**src/rtl/amba3_apb_mem_slave.sv**
```systemverilog
// AMBA 3 APB completer backed by a word-addressed register memory.
// Supports runtime access-phase wait states and PSLVERR on unaligned/out-of-range addresses.
module amba3_apb_mem_slave #(
  parameter int unsigned ADDR_SIZE = 32,
  parameter int unsigned DATA_SIZE = 32,
  parameter int unsigned MEM_DEPTH = 64,
  parameter int unsigned WAIT_W    = 4
) (
  input  logic                 pclk,
  input  logic                 preset,
  input  logic                 psel,
  input  logic                 penable,
  input  logic                 pwrite,
  input  logic [ADDR_SIZE-1:0] paddr,
  input  logic [DATA_SIZE-1:0] pwdata,
  output logic [DATA_SIZE-1:0] prdata,
  output logic                 pready,
  output logic                 pslverr,
  input  logic [WAIT_W-1:0]    wait_cfg
);

  localparam int unsigned DATA_BASE = $clog2(DATA_SIZE / 8);
  localparam int unsigned IDX_W     = $clog2(MEM_DEPTH);
  localparam logic [ADDR_SIZE-1:0] ALIGN_MASK = ADDR_SIZE'((64'd1 << DATA_BASE) - 64'd1);
  localparam logic [ADDR_SIZE-1:0] DEPTH_A    = ADDR_SIZE'(MEM_DEPTH);

  typedef enum logic [1:0] {
    S_IDLE,
    S_WAIT,
    S_RESP
  } state_e;

  state_e               state_q, state_d;
  logic                 wr_q, wr_d;
  logic                 err_q, err_d;
  logic [IDX_W-1:0]     idx_q, idx_d;
  logic [DATA_SIZE-1:0] wdata_q, wdata_d;
  logic [WAIT_W-1:0]    cnt_q, cnt_d;
  logic                 pready_q, pready_d;
  logic                 pslverr_q, pslverr_d;
  logic [DATA_SIZE-1:0] prdata_q, prdata_d;
  logic [DATA_SIZE-1:0] mem_q [MEM_DEPTH];
  logic                 mem_we;

  logic                 setup, setup_err;
  logic [IDX_W-1:0]     setup_idx;
  logic                 ld_wr, ld_err;
  logic [IDX_W-1:0]     ld_idx;

  assign setup     = psel & ~penable;
  assign setup_err = (|(paddr & ALIGN_MASK)) | ((paddr >> DATA_BASE) >= DEPTH_A);
  assign setup_idx = paddr[DATA_BASE +: IDX_W];

  // Response is loaded either straight from the setup bus (no waits) or from the setup latch.
  assign ld_wr  = (state_q == S_IDLE) ? pwrite    : wr_q;
  assign ld_err = (state_q == S_IDLE) ? setup_err : err_q;
  assign ld_idx = (state_q == S_IDLE) ? setup_idx : idx_q;

  always_comb begin
    state_d   = state_q;
    wr_d      = wr_q;
    err_d     = err_q;
    idx_d     = idx_q;
    wdata_d   = wdata_q;
    cnt_d     = cnt_q;
    pready_d  = pready_q;
    pslverr_d = pslverr_q;
    prdata_d  = prdata_q;
    mem_we    = 1'b0;

    unique case (state_q)
      S_IDLE: begin
        if (setup) begin
          wr_d    = pwrite;
          err_d   = setup_err;
          idx_d   = setup_idx;
          wdata_d = pwdata;
          if (wait_cfg == '0) begin
            state_d   = S_RESP;
            pready_d  = 1'b1;
            pslverr_d = ld_err;
            prdata_d  = (!ld_wr && !ld_err) ? mem_q[ld_idx] : '0;
          end else begin
            state_d = S_WAIT;
            cnt_d   = wait_cfg;
          end
        end
      end
      S_WAIT: begin
        if (!psel) begin
          state_d   = S_IDLE;
          pready_d  = 1'b0;
          pslverr_d = 1'b0;
          prdata_d  = '0;
        end else if (penable) begin
          if (cnt_q == WAIT_W'(1)) begin
            state_d   = S_RESP;
            pready_d  = 1'b1;
            pslverr_d = ld_err;
            prdata_d  = (!ld_wr && !ld_err) ? mem_q[ld_idx] : '0;
          end else begin
            cnt_d = cnt_q - WAIT_W'(1);
          end
        end
      end
      S_RESP: begin
        if (!psel || penable) begin
          mem_we    = psel & wr_q & ~err_q;
          state_d   = S_IDLE;
          pready_d  = 1'b0;
          pslverr_d = 1'b0;
          prdata_d  = '0;
        end
      end
      default: state_d = S_IDLE;
    endcase
  end

  always_ff @(posedge pclk) begin
    if (preset) begin
      state_q   <= S_IDLE;
      wr_q      <= 1'b0;
      err_q     <= 1'b0;
      idx_q     <= '0;
      wdata_q   <= '0;
      cnt_q     <= '0;
      pready_q  <= 1'b0;
      pslverr_q <= 1'b0;
      prdata_q  <= '0;
      for (int unsigned i = 0; i < MEM_DEPTH; i++) begin
        mem_q[i] <= '0;
      end
    end else begin
      state_q   <= state_d;
      wr_q      <= wr_d;
      err_q     <= err_d;
      idx_q     <= idx_d;
      wdata_q   <= wdata_d;
      cnt_q     <= cnt_d;
      pready_q  <= pready_d;
      pslverr_q <= pslverr_d;
      prdata_q  <= prdata_d;
      if (mem_we) begin
        mem_q[idx_q] <= wdata_q;
      end
    end
  end

  assign prdata  = prdata_q;
  assign pready  = pready_q;
  assign pslverr = pslverr_q;

endmodule

```
**config.mk**
```make
export PLATFORM = asap7
export DESIGN_NAME = amba3_apb_mem_slave
export DESIGN_NICKNAME = d
export VERILOG_FILES = /design/src/rtl/amba3_apb_mem_slave.sv
export SDC_FILE = /design/constraint.sdc
export NUM_CORES = 2
export LEC_CHECK = 0
export BUFFER_PORTS_ARGS = -buffer_cell BUFx2_ASAP7_75t_R
export CAP_MARGIN = 20
export CORE_MARGIN = 1
export CORE_UTILIZATION = 57
export CORNER = WC
export CTS_CLUSTER_DIAMETER = 5
export DETAILED_ROUTE_END_ITERATION = 16
export PLACE_DENSITY = 0.81
export SLEW_MARGIN = 20
export SYNTH_ARGS = -nofsm -noshare
export SYNTH_HDL_FRONTEND = slang
export SYNTH_SLANG_ARGS = --single-unit
```
**constraint.sdc**
```tcl
# times in ps, capacitances in fF
create_clock -name pclk -period 560 [get_ports pclk]
set_input_delay 84 -clock pclk [delete_from_list [all_inputs] [get_ports pclk]]
set_output_delay 84 -clock pclk [all_outputs]
set_load 0.5 [all_outputs]
```
==> out/metrics.yaml <==
fin_crit_sh_pct: 131
powerDensity_nw_per_um2: 6490
die-area_sq_um: 2810
synth_fp_nets: 11219
clkSinkCount: 2128
synth_cell_type_count: 41
r2r-end: "prdata[14]$_SDFFE_PP0P_"
grt_use_total_pct: 19.4
firstDrtPassIters: 5
synth-seq-area-share_pct: 41.8
synth.avg_cell_area_sq_um: 0.133
relSlewSlack_pct: 8.23
synth.largest_area_cell: "DFFHQNx1"
crit_type: "flop to flop"
crit_path_start: "state_q[1]$_SDFFE_PP0P_"
cp.arrival_ps: 869
core_sq_um: 2590
ff2ff_path_depth: 12
power.leakage_nw: 24900
die_y_um: 53.0
ys.flop_type: "DFFHQNx1"
hold_ws_ps: 20.7
reg2reg_slack_ps: -173
drt_iter0_drc: 4401
port_buffers: 106
violations: "setup timing"
rr_startpoint: "state_q[1]$_SDFFE_PP0P_"
async_reset_ff_share_pct: 0
route.detailed.drc: 0
drt_wl_total_mm: 48.2
grt_first_pass_wirelength_mm: 67.4
hold_end: "wdata_q[29]$_SDFFE_PP0P_"
die_x_um: 53.0
clock_skew_ps: 21.3
synth_area_leaders: "DFFHQNx1 42%, OAI21x1 16%, OR3x1 14%"
hold_depth: 4
syn_to_final_growth_pct: 15.3
final_cell_mix: "2359 x OR3x1, 2096 x DFFHQNx1, 2085 x OAI21x1, 752 x AO21x1, 698 x AND3x1"
utilization_pct: 66.1
dp_slack_ps: -180
hp-class: "input port to flop"
routedWlPerCell_um: 3.97
status: "finished, violations left"
vias: 121482
tightest_slew_ps: 294
gr-total-overflow: 0
hpwl_mm: 31.2
layout_commonest_cell: "OR3x1"
cts_tree: "built"
grt_pass1_vias: 105597
viasPerCell: 10.0
finalHoldViolCount: 0
grt_start_max_net_pins: 132
yosysWarningCount: 1
start_util_pct: 57.3
drive_above_1_share_pct: 24.8
finalWorstSetupSlack_ps: -173
rsz0062_at_grt: "yes"
final_antenna_net_count: 0
finalNetCount: 11434
drv_slew: 0
clock_latency_ps: 172
min_from: "pwdata[29]"
cts.clk_slew.worst_paths_ps: 20
cts_buffers: 228
clockRootBuffer: "BUFx16f"
finalWeightedCongestion: 0.663
start_kind: "flop"
syn-cell-area_sq_um: 1480
setup-tns-final_ps: -103125
fmax_ghz: 1.36
n_antenna_cell: 0
cap_violations: 0
ir_worst_vdd_mv: 3.90
setup_viol: 2080
cts-htree-levels: 4
std_cell_rows: 188
cts_buffer_depth: 3
required_ps: 696
syn_inst: 11146
synth_top_area_share_pct: 41.8
end_kind: "flop"
ys_seq_elements: 2128
period_minus_slack_ps: 733
io_pins: 107
path_max_fanout: 19
registers in the layout (all words and copies together), names as in the netlist:
register / count
cnt_q: 4
err_q: 1
idx_q: 6
mem_q: 2048
prdata: 32
pready: 1
pslverr: 1
state_q: 2
wdata_q: 32
wr_q: 1
metrics by stage:
| step | instances | area, sq um | power [W] |
|---|---|---|---|
| finish | 12125 | 1710 | 0.0111 |
| global route | 12125 | 1710 | 0.0112 |
| CTS | 12095 | 1700 | 0.0110 |
| detailed placement | 11493 | 1520 | 0.00536 |
| global placement | 11493 | 1520 | 0.00535 |
| floorplan | 11146 | 1480 | 0.00493 |
synth_stat cells (89+ instances only):
cell type and count:
DFFHQNx1 2128, AND3x1 706, OA21x2 332, AND2x2 183
OAI21x1 2085, INVx1 89, BUFx2 1393, AO21x1 772
OR3x1 2359, NAND2x1 320, OA33x2 132, OA211x2 144
kinds of logic (layout without fill, tap and decap cells):
group                  count (synthesis)  after routing  share of synthesized area (%)
AOI/OAI and AO/OA                   3723           3723                           28.3
buffers and inverters               1519           1932                           7.35
DFF                                 2128           2128                           41.8
and+or+nand+nor                     3776           3776                           22.6
worst max-delay path: stages, from the launching register on:
cell and delay, ps:
DFFHQNx1 92, NAND2x2 43, BUFx6f 46, NAND2x2 36, BUFx6f 50, NAND2x2 29
BUFx12f 40, BUFx12f 43, AND2x4 27, OA33x2 57, OA211x2 70, OR4x1 96
NAND3x1 36
power breakdown:
group | internal, W | total [W] | switching [W]
clock | 0.00387 | 0.00570 | 0.00182
combinational | 0.000780 | 0.00179 | 0.000994
sequential | 0.00357 | 0.00362 | 0.0000467
total | 0.00823 | 0.0111 | 0.00286
worst max path at each step:
stage               slack [ps]  cells past startpoint                       to
finish                    -173                     12  prdata[14]$_SDFFE_PP0P_
global route              -167                     12  prdata[27]$_SDFFE_PP0P_
CTS                       -161                     14  prdata[26]$_SDFFE_PP0P_
detailed placement        -180                     12  prdata[26]$_SDFFE_PP0P_
global placement          -174                     12  prdata[26]$_SDFFE_PP0P_
floorplan                  -33                     12  prdata[23]$_SDFFE_PP0P_
final cells by class:
class | count | area, sq um
Fill cell | 10406 | 876
Multi-Input combinational cell | 7499 | 759
Sequential cell | 2128 | 621
Timing Repair Buffer | 1415 | 161
Clock buffer | 298 | 117
Clock inverter | 130 | 32.5
Tap cell | 566 | 16.5
Inverter | 89 | 3.94
routing by layer:
layer | up-vias | global-route usage (%) | wire length, um
M7 | - | 0.473 | 152
M6 | 20 | 0.270 | 155
M5 | 121 | 6.61 | 2710
M4 | 1775 | 10.1 | 10000
M3 | 14281 | 38.5 | 22600
M2 | 64664 | 39.8 | 12500
M1 | 40621 | - | -
timing repair:
action	CTS	global route
resized for setup	304	123
setup endpoints to repair	1614	2088
hold endpoints to repair	40	0
cloned	31	8
pin swaps	75	52
setup buffers	35	15
hold buffers	108	0
(Power assumes the default switching activity.)
